File: src/rtl/if_fetch_pkg.sv
// if_fetch_pkg: shared FSM encodings and default constants for the fetch stage
package if_fetch_pkg;
   typedef enum logic [2:0] {
      ST_BOOT  = 3'd0,
      ST_FETCH = 3'd1,
      ST_WAIT  = 3'd2,
      ST_HOLD  = 3'd3,
      ST_DROP  = 3'd4
   } state_t;
   localparam logic [31:0] NOP_INST_DEF = 32'h0000_0000;
   localparam logic [31:0] RESET_PC_DEF = 32'h0000_0000;
endpackage

File: src/rtl/if_next_pc.sv
// if_next_pc: sequential PC increment and redirect target selection (branch wins over jump)
module if_next_pc (
   input  logic [31:0] pc,
   input  logic        advance,
   input  logic        branch_taken,
   input  logic [31:0] branch_target,
   input  logic        jump,
   input  logic [31:0] jump_target,
   output logic [31:0] pc_add4,
   output logic        redirect,
   output logic [31:0] pc_next
);
   always_comb begin
      pc_add4  = pc + 32'd4;
      redirect = branch_taken | jump;
      pc_next  = branch_taken ? branch_target : jump ? jump_target : advance ? pc_add4 : pc;
   end
endmodule

File: src/rtl/if_fetch.sv
// if_fetch: instruction-fetch stage with single outstanding imem request, stall hold and redirect drop.
// Optional IF_PERF_CNT_EN adds perf_fetched/perf_flushed counters.
module if_fetch
   import if_fetch_pkg::*;
#(
   parameter logic [31:0] RESET_PC = RESET_PC_DEF,
   parameter logic [31:0] NOP_INST = NOP_INST_DEF
) (
   input  logic        clk,
   input  logic        rst,
   input  logic        stall,
   input  logic        branch_taken,
   input  logic [31:0] branch_target,
   input  logic        jump,
   input  logic [31:0] jump_target,
   output logic        imem_req,
   output logic [31:0] imem_addr,
   input  logic        imem_ready,
   input  logic [31:0] imem_rdata,
   output logic [31:0] PCAdd4,
   output logic [31:0] Inst,
`ifdef IF_PERF_CNT_EN
   output logic [31:0] perf_fetched,
   output logic [31:0] perf_flushed,
`endif
   output logic        IFFlush
);
   state_t      state, state_nx;
   logic [31:0] pc, pc_next, pc_add4, hold_buf;
   logic        redirect, advance;

   if_next_pc u_next_pc (
      .pc(pc),
      .advance(advance),
      .branch_taken(branch_taken),
      .branch_target(branch_target),
      .jump(jump),
      .jump_target(jump_target),
      .pc_add4(pc_add4),
      .redirect(redirect),
      .pc_next(pc_next)
   );

   always_ff @(posedge clk) begin
      if (rst) begin
         state    <= ST_BOOT;
         pc       <= RESET_PC;
         hold_buf <= NOP_INST;
      end else begin
         state <= state_nx;
         pc    <= pc_next;
         if (state == ST_WAIT && imem_ready && stall && !redirect) hold_buf <= imem_rdata;
      end
   end

   // A redirect in WAIT with no response yet leaves one in flight, which DROP must absorb.
   always_comb begin
      state_nx = state;
      unique case (state)
         ST_BOOT:  state_nx = ST_FETCH;
         ST_FETCH: state_nx = (redirect || stall) ? ST_FETCH : ST_WAIT;
         ST_WAIT:  state_nx = redirect ? (imem_ready ? ST_FETCH : ST_DROP) :
                              imem_ready ? (stall ? ST_HOLD : ST_FETCH) : ST_WAIT;
         ST_HOLD:  state_nx = (redirect || !stall) ? ST_FETCH : ST_HOLD;
         ST_DROP:  state_nx = imem_ready ? ST_FETCH : ST_DROP;
         default:  state_nx = ST_BOOT;
      endcase
   end

   always_comb begin
      advance   = !stall && ((state == ST_WAIT && imem_ready) || state == ST_HOLD);
      imem_req  = state == ST_FETCH && !stall && !redirect;
      imem_addr = {pc[31:2], 2'b00};
      PCAdd4    = pc_add4;
      IFFlush   = redirect;
      Inst      = redirect ? NOP_INST :
                  (state == ST_WAIT && imem_ready) ? imem_rdata :
                  (state == ST_HOLD) ? hold_buf : NOP_INST;
   end

`ifdef IF_PERF_CNT_EN
   always_ff @(posedge clk) begin
      if (rst) begin
         perf_fetched <= 32'd0;
         perf_flushed <= 32'd0;
      end else begin
         if (advance && !redirect) perf_fetched <= perf_fetched + 32'd1;
         if (redirect) perf_flushed <= perf_flushed + 32'd1;
      end
   end
`endif
endmodule

File: config.mk
export PLATFORM = asap7
export DESIGN_NAME = if_fetch
export DESIGN_NICKNAME = d
export VERILOG_FILES = /design/src/rtl/if_fetch_pkg.sv /design/src/rtl/if_next_pc.sv /design/src/rtl/if_fetch.sv
export SDC_FILE = /design/constraint.sdc
export NUM_CORES = 1
export LEC_CHECK = 0
export BUFFER_PORTS_ARGS = -buffer_cell BUFx2_ASAP7_75t_R
export CORE_MARGIN = 1
export CORE_UTILIZATION = 51
export CORNER = TC
export CTS_CLUSTER_DIAMETER = 15
export DETAILED_ROUTE_END_ITERATION = 16
export PLACE_DENSITY = 0.83
export REMOVE_ABC_BUFFERS = 1
export SLEW_MARGIN = 40
export SYNTH_ARGS = -nofsm -noshare
export SYNTH_HDL_FRONTEND = slang
export SYNTH_SLANG_ARGS = --single-unit
File: constraint.sdc
# times in ps, capacitances in fF
create_clock -name clk -period 460 [get_ports clk]
set_input_delay 138 -clock clk [delete_from_list [all_inputs] [get_ports clk]]
set_output_delay 138 -clock clk [all_outputs]
set_load 5 [all_outputs]
File: asap7_excerpts/config.mk
# From asap7/config.mk (excerpt)
# A value set with ?= is a default, which the design's own settings replace.
export DONT_USE_CELLS          = *x1p*_ASAP7* *xp*_ASAP7*
export DONT_USE_CELLS          += SDF* ICG*
export IO_PLACER_H             ?= M4
export IO_PLACER_V             ?= M5
export PLACE_DENSITY ?= 0.60
export MIN_ROUTING_LAYER       ?= M2
export MIN_CLK_ROUTING_LAYER   ?= M4
export MAX_ROUTING_LAYER       ?= M7
File: asap7_excerpts/tech.lef
# From asap7/lef/asap7_tech_1x_201209.lef (excerpt)
LAYER M2
  TYPE ROUTING ;
  DIRECTION HORIZONTAL ;
  WIDTH 0.018 ;
  PITCH 0.045 0.036 ;
END M2
LAYER M3
  TYPE ROUTING ;
  DIRECTION VERTICAL ;
  PITCH 0.036 ;
  WIDTH 0.018 ;
END M3
LAYER M4
  TYPE ROUTING ;
  DIRECTION HORIZONTAL ;
  PITCH 0.048 ;
  WIDTH 0.024 ;
END M4
LAYER M5
  TYPE ROUTING ;
  DIRECTION VERTICAL ;
  PITCH 0.048 ;
  WIDTH 0.024 ;
END M5
LAYER M6
  TYPE ROUTING ;
  DIRECTION HORIZONTAL ;
  PITCH 0.064 ;
  WIDTH 0.032 ;
END M6
LAYER M7
  TYPE ROUTING ;
  DIRECTION VERTICAL ;
  PITCH 0.064 ;
  WIDTH 0.032 ;
  TYPE ROUTING ;
  DIRECTION VERTICAL ;
END M7
# From asap7/lef/asap7sc7p5t_28_R_1x_220121a.lef (excerpt)
SITE asap7sc7p5t
  CLASS CORE ;
  SIZE 0.054 BY 0.270 ;
END asap7sc7p5t
File: asap7_excerpts/setRC.tcl
# From asap7/setRC.tcl (excerpt)
# kohm/um and fF/um, for estimates until the routed wires are extracted.
set_layer_rc -layer M2 -resistance 4.62311E-02 -capacitance 1.84542E-01
set_layer_rc -layer M3 -resistance 3.63251E-02 -capacitance 1.53955E-01
set_layer_rc -layer M4 -resistance 2.03083E-02 -capacitance 1.89434E-01
set_layer_rc -layer M5 -resistance 1.93005E-02 -capacitance 1.71593E-01
set_layer_rc -layer M6 -resistance 1.18619E-02 -capacitance 1.76146E-01
set_layer_rc -layer M7 -resistance 1.25311E-02 -capacitance 1.47030E-01
set_wire_rc -signal -resistance 3.23151E-02 -capacitance 1.73323E-01
set_wire_rc -clock -resistance 5.13971E-02 -capacitance 1.44549E-01
File: asap7_excerpts/cells.lib
/* An excerpt, not the whole library; the values are those that the flow read. Cells: for some kinds
   of gate, the type with the most instances after synthesis of the first run. It also covers part
   of the worst setup path after synthesis of the first run. Delay tables are given for some arcs of
   that path, cut to the rows and columns near its slews and loads. The other tables are samples,
   cut to their first index points. Units and nominal conditions, the same in each file, are given
   once. Other cells, attributes and tables are omitted. */
/* asap7/lib/NLDM/asap7sc7p5t_INVBUF_RVT_TT_nldm_220122.lib.gz */
library (asap7sc7p5t_INVBUF_RVT_TT_nldm_211120) {
  delay_model : table_lookup;
  capacitive_load_unit (1,ff);
  leakage_power_unit : "1pW";
  time_unit : "1ps";
  voltage_unit : "1V";
  input_threshold_pct_fall : 50;
  input_threshold_pct_rise : 50;
  nom_temperature : 25;
  nom_voltage : 0.7;
  output_threshold_pct_fall : 50;
  output_threshold_pct_rise : 50;
  slew_lower_threshold_pct_fall : 10;
  slew_lower_threshold_pct_rise : 10;
  slew_upper_threshold_pct_fall : 90;
  slew_upper_threshold_pct_rise : 90;
  operating_conditions (PVT_0P7V_25C) {
    process : 1;
    temperature : 25;
    voltage : 0.7;
  }
  lu_table_template (delay_template_7x7_x1) {
    variable_1 : input_net_transition;
    variable_2 : total_output_net_capacitance;
  }
  cell (BUFx6f_ASAP7_75t_R) {
    area : 0.1458;
    pin (Y) {
      direction : output;
      function : "A";
      timing () {
        related_pin : "A";
        timing_sense : positive_unate;
        timing_type : combinational;
        cell_fall (delay_template_7x7_x1) {
          index_1 ("5, 10, 20");
          index_2 ("5.76, 11.52, 23.04");
          values ( \
            "18.1043, 21.8641, 28.5753", \
            "19.9362, 23.7036, 30.4251", \
            "23.4789, 27.2467, 33.9522" \
          );
        }
      }
    }
    pin (A) {
      direction : input;
      capacitance : 1.20287;
    }
  }
  cell (INVx1_ASAP7_75t_R) {
    area : 0.04374;
    leakage_power () {
      value : 51.1588;
    }
    pin (Y) {
      direction : output;
      function : "!A";
    }
    pin (A) {
      direction : input;
      capacitance : 0.619928;
    }
  }
}
/* asap7/lib/NLDM/asap7sc7p5t_OA_RVT_TT_nldm_211120.lib.gz */
library (asap7sc7p5t_OA_RVT_TT_nldm_211120) {
  power_lut_template (power_template_7x7_x1) {
    variable_1 : input_transition_time;
    variable_2 : total_output_net_capacitance;
  }
  cell (OA211x2_ASAP7_75t_R) {
    area : 0.11664;
    leakage_power () {
      value : 158.446;
    }
    pin (Y) {
      direction : output;
      function : "(A1 * B * C) + (A2 * B * C)";
      internal_power () {
        related_pin : "C";
        when : "(!A1 * A2 * B)";
        rise_power (power_template_7x7_x1) {
          index_1 ("5, 10, 20");
          index_2 ("1.44, 2.88, 5.76");
          values ( \
            "0.182451, 0.188444, 0.196101", \
            "0.18054, 0.186668, 0.194851", \
            "0.179179, 0.184837, 0.192528" \
          );
        }
      }
    }
    pin (A1) {
      direction : input;
      capacitance : 0.488092;
    }
    pin (A2) {
      direction : input;
      capacitance : 0.516908;
    }
    pin (B) {
      direction : input;
      capacitance : 0.393812;
    }
    pin (C) {
      direction : input;
      capacitance : 0.404454;
    }
  }
}
/* asap7/lib/NLDM/asap7sc7p5t_SEQ_RVT_TT_nldm_220123.lib */
library (asap7sc7p5t_SEQ_RVT_TT_nldm_220123) {
  lu_table_template (delay_template_7x7) {
    variable_1 : input_net_transition;
    variable_2 : total_output_net_capacitance;
  }
  power_lut_template (passive_power_template_7x1) {
    variable_1 : input_transition_time;
  }
  cell (DFFHQNx1_ASAP7_75t_R) {
    area : 0.2916;
    leakage_power () {
      value : 229.737;
    }
    pin (QN) {
      direction : output;
      function : "IQN";
      timing () {
        related_pin : "CLK";
        timing_sense : non_unate;
        timing_type : rising_edge;
        cell_fall (delay_template_7x7) {
          index_1 ("5, 10");
          index_2 ("5.76, 11.52");
          values ( \
            "71.3712, 92.0028", \
            "73.1098, 93.7363" \
          );
        }
      }
    }
    pin (CLK) {
      direction : input;
      capacitance : 0.474736;
      internal_power () {
        when : "(!D * !QN)";
        fall_power (passive_power_template_7x1) {
          index_1 ("5, 10");
          values ( \
            "0.573837, 0.570405" \
          );
        }
      }
    }
    pin (D) {
      direction : input;
      capacitance : 0.558822;
    }
    ff (IQN,IQNN) {
      clocked_on : "CLK";
      next_state : "!D";
    }
  }
}
/* asap7/lib/NLDM/asap7sc7p5t_SIMPLE_RVT_TT_nldm_211120.lib.gz */
library (asap7sc7p5t_SIMPLE_RVT_TT_nldm_211120) {
  lu_table_template (delay_template_7x7_x1) {
    variable_1 : input_net_transition;
    variable_2 : total_output_net_capacitance;
  }
  cell (AND2x2_ASAP7_75t_R) {
    area : 0.08748;
    leakage_power () {
      value : 149.786;
    }
    pin (Y) {
      direction : output;
      function : "(A * B)";
      timing () {
        related_pin : "A";
        timing_sense : positive_unate;
        timing_type : combinational;
        cell_fall (delay_template_7x7_x1) {
          index_1 ("10, 20");
          index_2 ("1.44, 2.88, 5.76");
          values ( \
            "21.725, 24.9537, 30.1952", \
            "25.4196, 28.5315, 33.8085" \
          );
        }
      }
    }
    pin (A) {
      direction : input;
      capacitance : 0.483326;
    }
    pin (B) {
      direction : input;
      capacitance : 0.526322;
    }
  }
  cell (OR2x2_ASAP7_75t_R) {
    area : 0.08748;
    pin (Y) {
      direction : output;
      function : "(A) + (B)";
      timing () {
        related_pin : "B";
        timing_sense : positive_unate;
        timing_type : combinational;
        cell_fall (delay_template_7x7_x1) {
          index_1 ("10, 20, 40");
          index_2 ("1.44, 2.88");
          values ( \
            "24.0987, 27.5225", \
            "27.3217, 30.7461", \
            "33.2661, 36.7419" \
          );
        }
      }
    }
    pin (A) {
      direction : input;
      capacitance : 0.506717;
    }
    pin (B) {
      direction : input;
      capacitance : 0.520764;
    }
  }
  cell (OR4x1_ASAP7_75t_R) {
    area : 0.10206;
    pin (Y) {
      direction : output;
      function : "(A) + (B) + (C) + (D)";
      timing () {
        related_pin : "C";
        timing_sense : positive_unate;
        timing_type : combinational;
        cell_fall (delay_template_7x7_x1) {
          index_1 ("10, 20");
          index_2 ("0.72, 1.44, 2.88, 5.76");
          values ( \
            "37.0221, 41.0928, 47.6996, 58.7343", \
            "39.0437, 43.1296, 49.7185, 60.7637" \
          );
        }
      }
    }
    pin (A) {
      direction : input;
      capacitance : 0.596175;
    }
    pin (B) {
      direction : input;
      capacitance : 0.551855;
    }
    pin (C) {
      direction : input;
      capacitance : 0.547777;
    }
    pin (D) {
      direction : input;
      capacitance : 0.567232;
    }
  }
}
# Cells and area after synthesis of the first run, for the excerpt's cell types
# lib_cell count total_area_um2
set synth_cells_by_type {}
lappend synth_cells_by_type {INVx1 81 3.543}
lappend synth_cells_by_type {DFFHQNx1 67 19.537}
lappend synth_cells_by_type {AND2x2 57 4.986}
lappend synth_cells_by_type {OA211x2 51 5.949}
lappend synth_cells_by_type {OR4x1 11 1.123}
lappend synth_cells_by_type {OR2x2 11 0.962}
lappend synth_cells_by_type {BUFx6f 1 0.146}
lappend synth_cells_by_type {{other types (30)} 289 29.976}
lappend synth_cells_by_type {total 568 66.222}

# Slew, load and delay along the worst setup path after synthesis of the first run
# No wires, ideal clock.
dict set report synth_path_start {
  kind {reg2out}
  launch_clk_at_ps 0.0
}
# lib_cell arc edge_in_out input_transition_ps output_load_fF cell_delay_ps t_out_ps
set synth_arcs {}
lappend synth_arcs {DFFHQNx1 {CLK -> QN} {rise -> fall} 0.0 8.20 78.4 78.4}
lappend synth_arcs {OR4x2 {A -> Y} {fall -> fall} 68.3 4.58 65.9 144.3}
lappend synth_arcs {OR4x1 {A -> Y} {fall -> fall} 29.4 1.20 40.3 184.6}
lappend synth_arcs {BUFx6f {A -> Y} {fall -> fall} 17.6 6.89 23.4 208.0}
lappend synth_arcs {OR4x1 {C -> Y} {fall -> fall} 12.6 2.46 46.3 254.3}
lappend synth_arcs {OR2x2 {B -> Y} {fall -> fall} 26.0 1.06 28.2 282.5}
lappend synth_arcs {AND2x2 {A -> Y} {fall -> fall} 10.6 5.00 29.0 311.5}
dict set report synth_path_end {
  arrival_time_ps 311.5
  required_time_ps 322.0
  path_slack_ps 10.5
}

==> results of run 1 <==
-- cells by family (layout without fill, tap and decap cells) --
| group | Yosys count | after routing | synth area share [%] |
|---|---|---|---|
| simple gates | 183 | 183 | 25.1 |
| compound gates | 175 | 175 | 31.0 |
| buf+inv | 126 | 348 | 10.4 |
| flops | 67 | 67 | 29.5 |
| xor+xnor | 15 | 15 | 3.68 |
| fa+ha+maj | 1 | 1 | 0.198 |
| other cells | 1 | 2 | 0.0661 |
-- area by class of cell --
type                            instances  area share [%]
Inverter                               81            4.07
Timing Repair Buffer                  251            23.3
Tie cell                                2           0.100
Multi-Input combinational cell        374            45.6
Tap cell                               82            2.74
Clock buffer                           12            1.40
Clock inverter                          4           0.334
Sequential cell                        67            22.4
-- power groups by stage --
stage	clock network (mW)	logic, mW	registers (mW)
floorplan	0	0.0736	0.195
global placement	0	0.120	0.193
detailed placement	0	0.121	0.194
CTS	0.113	0.130	0.186
global route	0.118	0.138	0.186
finish	0.113	0.133	0.185
-- metal layers --
metal,GRT usage (%),vias to the layer above
M6,0,0
M7,0,-
M1,-,2421
M4,4.46,91
M5,4.47,0
M3,23.5,564
M2,27.8,3236
-- cells in the mapped netlist (all sizes together) --
| cell type | number |
|---|---|
| AO21 | 40 |
| AO22 | 33 |
| OAI21 | 5 |
| OR3 | 24 |
| OA21 | 12 |
| NOR3 | 2 |
| AOI21 | 3 |
| AO32 | 8 |
| OR5 | 4 |
| NAND2 | 39 |
| AND5 | 1 |
| OA22 | 1 |
| OR4 | 12 |
| NOR2 | 14 |
| AO221 | 9 |
| AO222 | 5 |
| OR2 | 11 |
| AND4 | 4 |
| INV | 81 |
| AND2 | 57 |
| DFFHQN | 67 |
| BUF | 45 |
| TIELO | 1 |
| XNOR2 | 14 |
| NAND3 | 1 |
| OA211 | 51 |
| MAJ | 1 |
| OAI22 | 3 |
| AND3 | 14 |
| XOR2 | 1 |
| AOI211 | 3 |
| OA222 | 2 |
-- tightest hold or removal path, stage by stage (launching register included) --
cell	delay (ps)
DFFHQNx1_ASAP7_75t_R	61
AO21x1_ASAP7_75t_R	23
AOI211x1_ASAP7_75t_R	10
-- repair_timing --
item,4_1_cts,5_1_grt
pin swaps,17,15
gates resized for setup,31,15
endpoints found under the setup margin,16,52
setup buffers,22,9
-- flip-flops by register name, summed over array words and instances (netlist names) --
name / count
state: 3
pc: 32
hold_buf: 32
-- worst max path at each step --
stage | start | end | cells past startpoint
floorplan | jump | hold_buf[0] | 3
global placement | imem_ready | Inst[11] | 6
detailed placement | imem_ready | Inst[23] | 6
CTS | pc[11] | PCAdd4[25] | 7
global route | pc[11] | PCAdd4[25] | 7
finish | pc[11] | PCAdd4[25] | 7
-- metrics by stage --
step           utilization [%]  setup TNS, ps  hold WS [ps]
3_5_place_dp              65.3              0          70.0
4_1_cts                   68.7           -207          69.1
5_1_grt                   69.6           -404          80.9
2_1_floorplan                -          -5042          63.9
6_report                  69.6           -237          78.4
3_3_place_gp              65.3              0          67.7
-- placed cells by master (no fill, tap or decap), types with 24 or more instances in the layout --
| cell type | instances |
|---|---|
| NAND2x1_ASAP7_75t_R | 39 |
| AO21x1_ASAP7_75t_R | 38 |
| AO22x1_ASAP7_75t_R | 33 |
| AND2x2_ASAP7_75t_R | 57 |
| BUFx3_ASAP7_75t_R | 55 |
| BUFx2_ASAP7_75t_R | 178 |
| INVx1_ASAP7_75t_R | 80 |
| OR3x1_ASAP7_75t_R | 24 |
| DFFHQNx1_ASAP7_75t_R | 67 |
| OA211x2_ASAP7_75t_R | 51 |
==> summary.md, run 1 <==
| Metric | Value |
|---|---|
| Critical path data arrival time | `343 ps` |
| Library cell with the largest summed area after synthesis | `DFFHQNx1_ASAP7_75t_R` |
| Drt via density | `7.23` |
| Number of global-route vias before repair | `5941` |
| Y dimension of the die | `13.4 µm` |
| Routed via count | `6312` |
| Global-route wire length before repair | `2870 µm` |
| Run status | `finished with violations` |
| Sw Ratio | `32.5%` |
| Clock tree root driver cell | `BUFx4_ASAP7_75t_R` |
| DRC Markers | `0` |
| Critical path startpoint category | `register` |
| Final period util | `105%` |
| Mapped Cells | `568` |
| Clk pwr share | `26.1%` |
| Worst path cell trace | `BUFx3 > OR3x1 > OR4x1 > BUFx3 > OR3x1 > XNOR2x1 > BUFx3` |
| Worst-case clock buffer depth | `2` |
| Synthesized area per cell | `0.117 µm²` |
| Later-pin clock latency in the skew report | `62 ps` |
| IR Drop Worst-Case VDD | `1770 µV` |
| Switching power of the nets | `0.140 mW` |
| Uppermost metal layer occupied by signal nets | `M5` |
| Post-place setup slack | `16.4 ps` |
| Total routed wire length on the M2 layer | `668 µm` |
| Power density over the cells | `4930 nW/µm²` |
| Dpl hpwl | `1350 µm` |
| Area inside the core boundary | `126 µm²` |
| Least-Margin Pin Slew | `109 ps` |
| Crit Reg-Reg Endpoint | `pc[25]` |
| Clock Sinks | `67` |
| Setup repair after global routing missed its margin | `true` |
| Synthesis-stage register bit count | `67` |
| # placed instances | `826` |
| Layout Area Growth over Synthesis | `31.9%` |
| Area taken by flip-flops and latches | `19.5 µm²` |
| Crit Path Max Fanout | `6` |
| Worst path top cell family by delay | `simple AND/OR/NAND/NOR gates` |
| Max Clock Skew | `3.49 ps` |
| Netlist area before placement | `66.2 µm²` |
| Internal power | `0.291 mW` |
| Routed wirelength normalized by instance count | `2.14 µm` |
| Max stage delay cell, worst path | `DFFHQNx1_ASAP7_75t_R` |
| TritonCTS buffer count | `9` |
| Crit-path max cell delay | `60 ps` |
| Post-route total power | `0.431 mW` |
| Violations in the final reports | `setup timing` |
| Achievable clock frequency | `2.08 GHz` |
| Cell seen most often among critical-path stages | `BUFx3_ASAP7_75t_R` |
| Tightest Hold Check Type | `reg -> reg` |
| Top Ports | `200` |
| Layout Cell Area excl Fill | `87.4 µm²` |
| Number of max-cap violations | `0` |
| Number of cells on the worst hold path | `2` |
| Worst R2R Start | `pc[11]` |
| Worst max-slew margin expressed relative to the limit | `65.8%` |
| Ys Warns | `1` |
| Cell types with the largest area share after synthesis | `DFFHQNx1_ASAP7_75t_R (30%), OA211x2_ASAP7_75t_R (9.0%), AND2x2_ASAP7_75t_R (7.5%)` |
| Number of DRC violations after detailed-routing iteration 0 | `182` |
| Part of the power in combinational logic | `30.9%` |
| Cell count of the worst reg-to-reg path | `9` |
| Register clock-pin slew on the reported worst setup and hold paths | `22 ps` |
| GRT Util Overall | `12.3%` |
| Final setup violating endpoints | `16` |
| Starting density of the core | `52.8%` |
| Final instance count without filler cells | `873` |
| Detailed Route WL | `1870 µm` |
| Count of buffers inserted at the top-level ports | `197` |
| Standard-cell row count | `41` |
| Horizontal extent of the die | `13.4 µm` |
| M3 routed wirelength | `848 µm` |
| Placed standard-cell area | `82.0 µm²` |
| Sequential area share after synthesis | `29.5%` |
| Launch instance of the worst min-delay path | `pc[23]` |
| CTS tree | `built` |
| Number of distinct library cells after synthesis | `37` |
| H-tree levels | `3` |
| Final critical-path required period | `481 ps` |
| Static leakage power | `85.5 nW` |
| Hold Path Sink | `pc[23]` |
| Type of the worst setup path | `reg -> out` |
| Crit. End Element | `output pin` |
| Flop2flop setup slack | `120 ps` |
| # fillers | `661` |
| Area fraction of the dominant cell type after synthesis | `29.5%` |
| Maximum number of pins on one net before global-route repair | `62` |
| Total die area | `179 µm²` |
| Number of nets in the layout | `888` |
| Final global-route overflow total | `0` |
| Buf+Inv Stages, Crit Path | `3` |
| Final RePlAce weighted congestion | `0.593` |
| Number of antenna cells inserted | `0` |
| Multi-input gate area | `39.9 µm²` |
| DRT Pass-1 Iters | `4` |
| Number of pins exceeding their max-slew limit in the final report | `0` |
| Required arrival time at the worst endpoint | `322 ps` |
| Sequential cell fraction of total power | `43.0%` |
| Routed wl M4 | `267 µm` |
| Count of antenna-violating nets left after detailed routing | `0` |
| Hold Fails Final Rpt | `0` |
| Fraction of final layout cells with drive strength greater than 1 | `53.7%` |
| Least setup slack across all paths after layout | `-20.8 ps` |
| CTS hold repair buffers | `0` |
Note: power is estimated with default switching activity, not from simulation.
==> run 2, diff against run 1 <==
--- a/config.mk
+++ b/config.mk
@@ -11,7 +11,7 @@
 export CORNER = TC
 export CTS_CLUSTER_DIAMETER = 15
 export DETAILED_ROUTE_END_ITERATION = 16
-export PLACE_DENSITY = 0.83
+export PLACE_DENSITY_LB_ADDON = 0.05
 export REMOVE_ABC_BUFFERS = 1
 export SLEW_MARGIN = 40
 export SYNTH_ARGS = -nofsm -noshare
==> summary.md, run 2 (synthesis results as in run 1) <==
| Metric | Value |
|---|---|
| Hold Slack | `73.8 ps (-4.63 ps)` |
| Register clock-pin slew on the reported worst setup and hold paths | `25 ps (+2 ps)` |
| Final RePlAce weighted congestion | `0.565 (-4.7%)` |
| Crit. End Element | `output pin` |
| Number of antenna cells inserted | `0 (unchanged)` |
| Max Clock Skew | `3.92 ps (+0.428 ps)` |
| Later-pin clock latency in the skew report | `63 ps (about the same)` |
| Sequential cell fraction of total power | `39.8% (-3.2 points)` |
| CTS tree | `built` |
| IR Drop Worst-Case VDD | `2280 µV (+29%)` |
| Most used cells in the layout excluding fill and tap cells | `BUFx2_ASAP7_75t_R (177), INVx1_ASAP7_75t_R (80), DFFHQNx1_ASAP7_75t_R (67)` |
| Number of global-route vias before repair | `5994 (+0.89%)` |
| Critical path data arrival time | `344 ps (about the same)` |
| Required arrival time at the worst endpoint | `322 ps (about the same)` |
| GRT Util Overall | `12.0% (-0.32 points)` |
| Global-route wire length before repair | `2800 µm (-2.3%)` |
| Static leakage power | `87.1 nW (+1.9%)` |
| Layout Area Growth over Synthesis | `33.1%` |
| Placed standard-cell area | `82.4 µm² (+0.53%)` |
| Crit Path Max Fanout | `8 (+2)` |
| Number of max-cap violations | `0 (unchanged)` |
| Count of antenna-violating nets left after detailed routing | `0 (unchanged)` |
| Violations in the final reports | `setup timing` |
| Top Registers | `hold_buf x32, pc x32, state x3` |
| H-tree levels | `3 (unchanged)` |
| Tightest Hold Check Type | `reg -> reg` |
| Achievable clock frequency | `2.07 GHz (-0.24%)` |
| Starting density of the core | `52.8% (unchanged)` |
| Hold Fails Final Rpt | `0 (unchanged)` |
| Worst max-slew margin expressed relative to the limit | `64.1% (-1.7 points)` |
| Switching power of the nets | `0.143 mW (+1.9%)` |
| Post-route core utilization | `70.2% (+0.62 points)` |
| DRC Markers | `0 (unchanged)` |
| Fraction of final layout cells with drive strength greater than 1 | `53.7% (about the same)` |
| Top Ports | `200 (unchanged)` |
| Post-place setup slack | `17.1 ps (+0.681 ps)` |
| Worst-case clock buffer depth | `2 (unchanged)` |
| DRT Pass-1 Iters | `4 (unchanged)` |
| Total die area | `179 µm² (unchanged)` |
| Detailed Route WL | `1790 µm (-4.0%)` |
| Internal power | `0.322 mW (+11%)` |
| Least-Margin Pin Slew | `115 ps (+5.53 ps)` |
| Part of the power in combinational logic | `28.7% (-2.2 points)` |
| Horizontal extent of the die | `13.4 µm (unchanged)` |
| Final period util | `105% (+0.25 points)` |
| Area taken by flip-flops and latches | `19.5 µm² (unchanged)` |
| Final global-route overflow total | `0 (unchanged)` |
| Power density over the cells | `5270 nW/µm² (+6.8%)` |
| Routed via count | `6285 (-0.43%)` |
| Standard-cell row count | `41 (unchanged)` |
| Number of nets in the layout | `886 (-0.23%)` |
| Type of the worst setup path | `reg -> out` |
| # fillers | `718 (+8.6%)` |
| Area inside the core boundary | `126 µm² (unchanged)` |
| Routed wirelength normalized by instance count | `2.06 µm (-3.7%)` |
| Final setup violating endpoints | `17 (+1)` |
| Count of buffers inserted at the top-level ports | `197 (unchanged)` |
| TritonCTS buffer count | `9 (unchanged)` |
| Multi-input gate area | `39.9 µm² (+0.15%)` |
| Clock Sinks | `67 (unchanged)` |
| Least setup slack across all paths after layout | `-21.9 ps (-1.14 ps)` |
| Run status | `finished with violations` |
| Clk pwr share | `31.5% (+5.4 points)` |
| Setup repair after global routing missed its margin | `true` |
| Layout Cell Area excl Fill | `88.1 µm² (+0.88%)` |
| Drt via density | `7.22 (-0.20%)` |
| Number of pins exceeding their max-slew limit in the final report | `0 (unchanged)` |
| Dpl hpwl | `1310 µm (-2.7%)` |
| Critical path startpoint category | `register` |
| Y dimension of the die | `13.4 µm (unchanged)` |
| Number of DRC violations after detailed-routing iteration 0 | `126 (-31%)` |
| Final critical-path required period | `482 ps (+1.14 ps)` |
| Maximum number of pins on one net before global-route repair | `62 (unchanged)` |
| Clock tree root driver cell | `BUFx4_ASAP7_75t_R` |
| Most frequent standard cell in the layout excluding fill and tap cells | `BUFx2_ASAP7_75t_R` |
| Sw Ratio | `30.7% (-1.7 points)` |
==> run 2: changes by cell type in the layout (fill, tap and decap cells not counted), sizes merged <==
cell and change:
BUF -2
==> run 2: worst paths after layout <==
| kind | cells after the start | from | endpoint | slack, ps |
|---|---|---|---|---|
| worst min-delay path | 2 | pc[23] | pc[23] | 74 |
| worst min register to register | 2 | pc[23] | pc[23] | 74 |
| worst max register to register | 7 | pc[11] | pc[17] | 140 |
| worst max-delay path | 6 | pc[4] | PCAdd4[20] | -22 |
==> run 2: layout make-up <==
cell class,instances,share of cell area (%)
inverter,81,4.04
timing repair buffer,249,23.3
clock buffer,12,2.00
sequential,67,22.2
clock inverter,4,0.364
tap,82,2.71
tie,2,0.0993
multi-input combinational,374,45.3
==> run 2: repair_timing <==
| action | CTS | global route |
|---|---|---|
| gates resized for setup | 45 | 12 |
| hold buffers | 0 | 0 |
| endpoints found under the setup margin | 20 | 52 |
| pin swaps | 17 | 18 |
| setup buffers | 19 | 5 |
==> run 2: stage by stage <==
step | setup TNS [ps] | power, mW | std cells
floorplan | -5042 | 0.268 | 524
global placement | 0 | 0.314 | 831
detailed placement | 0 | 0.315 | 831
CTS | -220 | 0.462 | 866
global route | -387 | 0.476 | 871
finish | -202 | 0.464 | 871
==> run 2: critical path, cell delays in order, from the launching register on <==
cell and delay (ps):
DFFHQNx1_ASAP7_75t_R 62, OR4x2_ASAP7_75t_R 50, OR4x1_ASAP7_75t_R 44, BUFx6f_ASAP7_75t_R 26, OR4x1_ASAP7_75t_R 43, XNOR2x2_ASAP7_75t_R 34
BUFx6f_ASAP7_75t_R 19
==> run 2: power groups by stage <==
stage	combinational (mW)	sequential (mW)	clock (mW)
finish	0.133	0.185	0.146
global route	0.138	0.185	0.152
CTS	0.131	0.185	0.146
detailed placement	0.122	0.193	0
global placement	0.121	0.193	0
floorplan	0.0736	0.195	0
==> run 2: metal layers <==
metal  global-route usage (%)  vias up  wire [µm]
M7                          0        -          0
M6                          0        0          0
M5                       6.01        0        126
M4                       3.88      126        207
M3                       23.0      491        820
M2                       25.9     3250        639
M1                          -     2418          -
==> run 3, diff against run 2 <==
--- a/config.mk
+++ b/config.mk
@@ -7,7 +7,7 @@
 export LEC_CHECK = 0
 export BUFFER_PORTS_ARGS = -buffer_cell BUFx2_ASAP7_75t_R
 export CORE_MARGIN = 1
-export CORE_UTILIZATION = 51
+export CORE_UTILIZATION = 53
 export CORNER = TC
 export CTS_CLUSTER_DIAMETER = 15
 export DETAILED_ROUTE_END_ITERATION = 16
@@ -16,4 +16,6 @@
 export SLEW_MARGIN = 40
 export SYNTH_ARGS = -nofsm -noshare
 export SYNTH_HDL_FRONTEND = slang
+export SYNTH_HIERARCHICAL = 1
+export SYNTH_MINIMUM_KEEP_SIZE = 0
 export SYNTH_SLANG_ARGS = --single-unit
==> summary.md, run 3 <==
| Metric | Value |
|---|---|
| Run status | `finished with violations` |
| Violations in the final reports | `setup timing` |
| Library cell with the largest summed area after synthesis | `DFFHQNx1_ASAP7_75t_R` |
| Worst max-slew margin expressed relative to the limit | `56.2% (-7.9 points)` |
| Synthesis-stage register bit count | `67 (unchanged)` |
| Ranking of synthesized cells by instance count | `INVx1_ASAP7_75t_R (89), AND2x2_ASAP7_75t_R (80), DFFHQNx1_ASAP7_75t_R (67), BUFx2_ASAP7_75t_R (66), AO21x1_ASAP7_75t_R (60)` |
| Crit. End Element | `output pin` |
| # placed instances | `888 (+6.9%)` |
| Crit Reg-Reg Endpoint | `pc[16]` |
| Worst-case clock buffer depth | `2 (unchanged)` |
| Maximum number of pins on one net before global-route repair | `55 (-11%)` |
| Drt via density | `7.24 (+0.39%)` |
| Crit Path Max Fanout | `5 (-3)` |
| Final RePlAce weighted congestion | `0.568 (+0.42%)` |
| Sequential area share after synthesis | `25.4% (-4.1 points)` |
| Routed via count | `6911 (+10%)` |
| Number of pins exceeding their max-slew limit in the final report | `0 (unchanged)` |
| Count of antenna-violating nets left after detailed routing | `0 (unchanged)` |
| Number of max-cap violations | `0 (unchanged)` |
| Most used flip-flop cell after synthesis | `DFFHQNx1_ASAP7_75t_R` |
| Area fraction of the dominant cell type after synthesis | `25.4% (-4.1 points)` |
| Worst R2R Start | `state[1]` |
| Dpl hpwl | `1430 µm (+9.0%)` |
| Type of the worst setup path | `reg -> out` |
| Layout Cell Area excl Fill | `98.9 µm² (+12%)` |
| CTS hold repair buffers | `0 (unchanged)` |
| Top Ports | `200 (unchanged)` |
| Final instance count without filler cells | `954 (+9.5%)` |
| Power density over the cells | `4660 nW/µm² (-12%)` |
| Critical Path Start | `pc[5]` |
| Placed standard-cell area | `90.0 µm² (+9.1%)` |
| IR Drop Worst-Case VDD | `2140 µV (-6.4%)` |
| Area inside the core boundary | `142 µm² (+13%)` |
| Most used cells in the layout excluding fill and tap cells | `BUFx2_ASAP7_75t_R (183), AND2x2_ASAP7_75t_R (78), BUFx3_ASAP7_75t_R (71)` |
| Number of DRC violations after detailed-routing iteration 0 | `104 (-17%)` |
| Setup repair after global routing missed its margin | `true` |
| Cell with the most instances after synthesis | `INVx1_ASAP7_75t_R` |
| Required arrival time at the worst endpoint | `322 ps (about the same)` |
| Fraction of final layout cells with drive strength greater than 1 | `61.1% (+7.3 points)` |
| Post-place setup slack | `5.65 ps (-11.4 ps)` |
| Number of distinct library cells after synthesis | `41 (+11%)` |
| Cell types with the largest area share after synthesis | `DFFHQNx1_ASAP7_75t_R (25%), AND2x2_ASAP7_75t_R (9.1%), AO21x1_ASAP7_75t_R (6.8%)` |
| Final critical-path required period | `462 ps (-19.5 ps)` |
| Post-route core utilization | `69.5% (-0.75 points)` |
| Top Registers | `hold_buf x32, pc x32, state x3` |
| Number of nets in the layout | `963 (+8.7%)` |
| Critical path startpoint category | `register` |
| Global-route wire length before repair | `3010 µm (+7.5%)` |
| GRT Util Overall | `11.9% (-0.067 points)` |
| Clock tree root driver cell | `BUFx4_ASAP7_75t_R` |
| Final global-route overflow total | `0 (unchanged)` |
| Flop2flop setup slack | `79 ps (-61 ps)` |
| TritonCTS buffer count | `9 (unchanged)` |
| Achievable clock frequency | `2.16 GHz (+4.2%)` |
| DRT Pass-1 Iters | `3 (-1)` |
| Critical path data arrival time | `324 ps (-19 ps)` |
| Standard-cell row count | `44 (+7.3%)` |
| Least setup slack across all paths after layout | `-2.46 ps (+19.5 ps)` |
| Final period util | `101% (-4.2 points)` |
| Count of buffers inserted at the top-level ports | `197 (unchanged)` |
| Number of global-route vias before repair | `6396 (+6.7%)` |
| Least-Margin Pin Slew | `140 ps (+25.3 ps)` |
| CTS tree | `built` |
| End of the critical path | `PCAdd4[26]` |
| Fraction of registers with async set or reset after synthesis | `0% (unchanged)` |
| Detailed Route WL | `2020 µm (+13%)` |
| Hold Fails Final Rpt | `0 (unchanged)` |
| Horizontal extent of the die | `14.1 µm (+4.9%)` |
| Post-route total power | `0.461 mW (-0.68%)` |
| Number of antenna cells inserted | `0 (unchanged)` |
| Sum of negative setup slack | `-2.46 ps (+199 ps)` |
| Static leakage power | `100 nW (+15%)` |
| DRC Markers | `0 (unchanged)` |
| Mapped Cells | `656 (+15%)` |
| Most frequent standard cell in the layout excluding fill and tap cells | `BUFx2_ASAP7_75t_R` |
| Final setup violating endpoints | `1 (-16)` |
| Ys Warns | `33 (+32)` |
| Tightest Hold Check Type | `reg -> reg` |
| Cell count of the worst reg-to-reg path | `8 (+1)` |
| Max Clock Skew | `4.08 ps (+0.167 ps)` |
| Register clock-pin slew on the reported worst setup and hold paths | `24 ps (about the same)` |
| Layout Area Growth over Synthesis | `28.5%` |
| Synthesized area per cell | `0.117 µm² (+0.67%)` |
| H-tree levels | `3 (unchanged)` |
| Y dimension of the die | `14.1 µm (+4.9%)` |
| Clock Sinks | `67 (unchanged)` |
| Hold Slack | `75.5 ps (+1.73 ps)` |
| Netlist area before placement | `77.0 µm² (+16%)` |
| Starting density of the core | `54.1% (+1.3 points)` |
| Total die area | `197 µm² (+10%)` |
| Later-pin clock latency in the skew report | `64 ps (about the same)` |
| Routed wirelength normalized by instance count | `2.12 µm (+2.9%)` |
-- run 3: cell count changes after synthesis, sizes merged, moves of 16 or more --
cell   before  now
AND2       57   83
AND3       14   34
AND4        4   33
AO21       40   60
BUF        45   82
NAND2      39   18
OA211      51   35
OR3        24    5
XOR2        1   22
-- run 3: worst min-delay path by stage --
stage / start / cells past startpoint / endpoint / slack, ps
3_5_place_dp: state[0] / 1 / state[2] / 68
4_1_cts: state[0] / 1 / state[2] / 68
3_3_place_gp: state[0] / 1 / state[2] / 66
5_1_grt: state[2] / 1 / state[1] / 77
2_1_floorplan: state[0] / 1 / state[2] / 64
6_report: state[2] / 1 / state[1] / 76
-- run 3: power breakdown --
part,internal [mW],leakage [nW],switching [mW]
clock network,0.0723,2.58,0.0691
logic,0.0669,82.8,0.0719
registers,0.178,15.0,0.00297
total,0.317,100,0.144
-- run 3: cells by family after synthesis --
group / count (synthesis) / share of synthesized area [%]
buffers and inverters: 172 / 13.9
DFF: 67 / 25.4
and+or+nand+nor: 198 / 25.1
other: 1 / 0.0568
xor gates and xnor gates: 46 / 9.66
AOI/OAI and AO/OA: 172 / 25.9
-- run 3: layout make-up --
| cell class | instances | area, µm² |
|---|---|---|
| inverter | 90 | 4.29 |
| multi-input combinational | 416 | 47.6 |
| timing repair buffer | 275 | 22.9 |
| tie | 2 | 0.0875 |
| tap | 88 | 2.57 |
| clock inverter | 4 | 0.350 |
| clock buffer | 12 | 1.63 |
| fill | 783 | 43.5 |
| sequential | 67 | 19.6 |
-- run 3: critical path: stages (launching register included) --
cell	delay, ps
DFFHQNx1_ASAP7_75t_R	55
INVx2_ASAP7_75t_R	12
AND4x2_ASAP7_75t_R	44
AND4x2_ASAP7_75t_R	46
AND4x2_ASAP7_75t_R	43
XNOR2x2_ASAP7_75t_R	38
BUFx6f_ASAP7_75t_R	20
-- run 3: what timing repair did --
action,in CTS,in global routing
resized for setup,44,37
setup endpoints to repair,17,48
setup buffers,27,22
gates cloned,0,1
pin swaps,12,17
-- run 3: layer usage --
metal	vias to the layer above	wire (µm)	track usage, %
M6	0	0	0
M1	2641	-	-
M4	123	226	3.80
M5	0	113	5.09
M2	3628	762	27.4
M7	-	0	0
M3	519	918	22.2
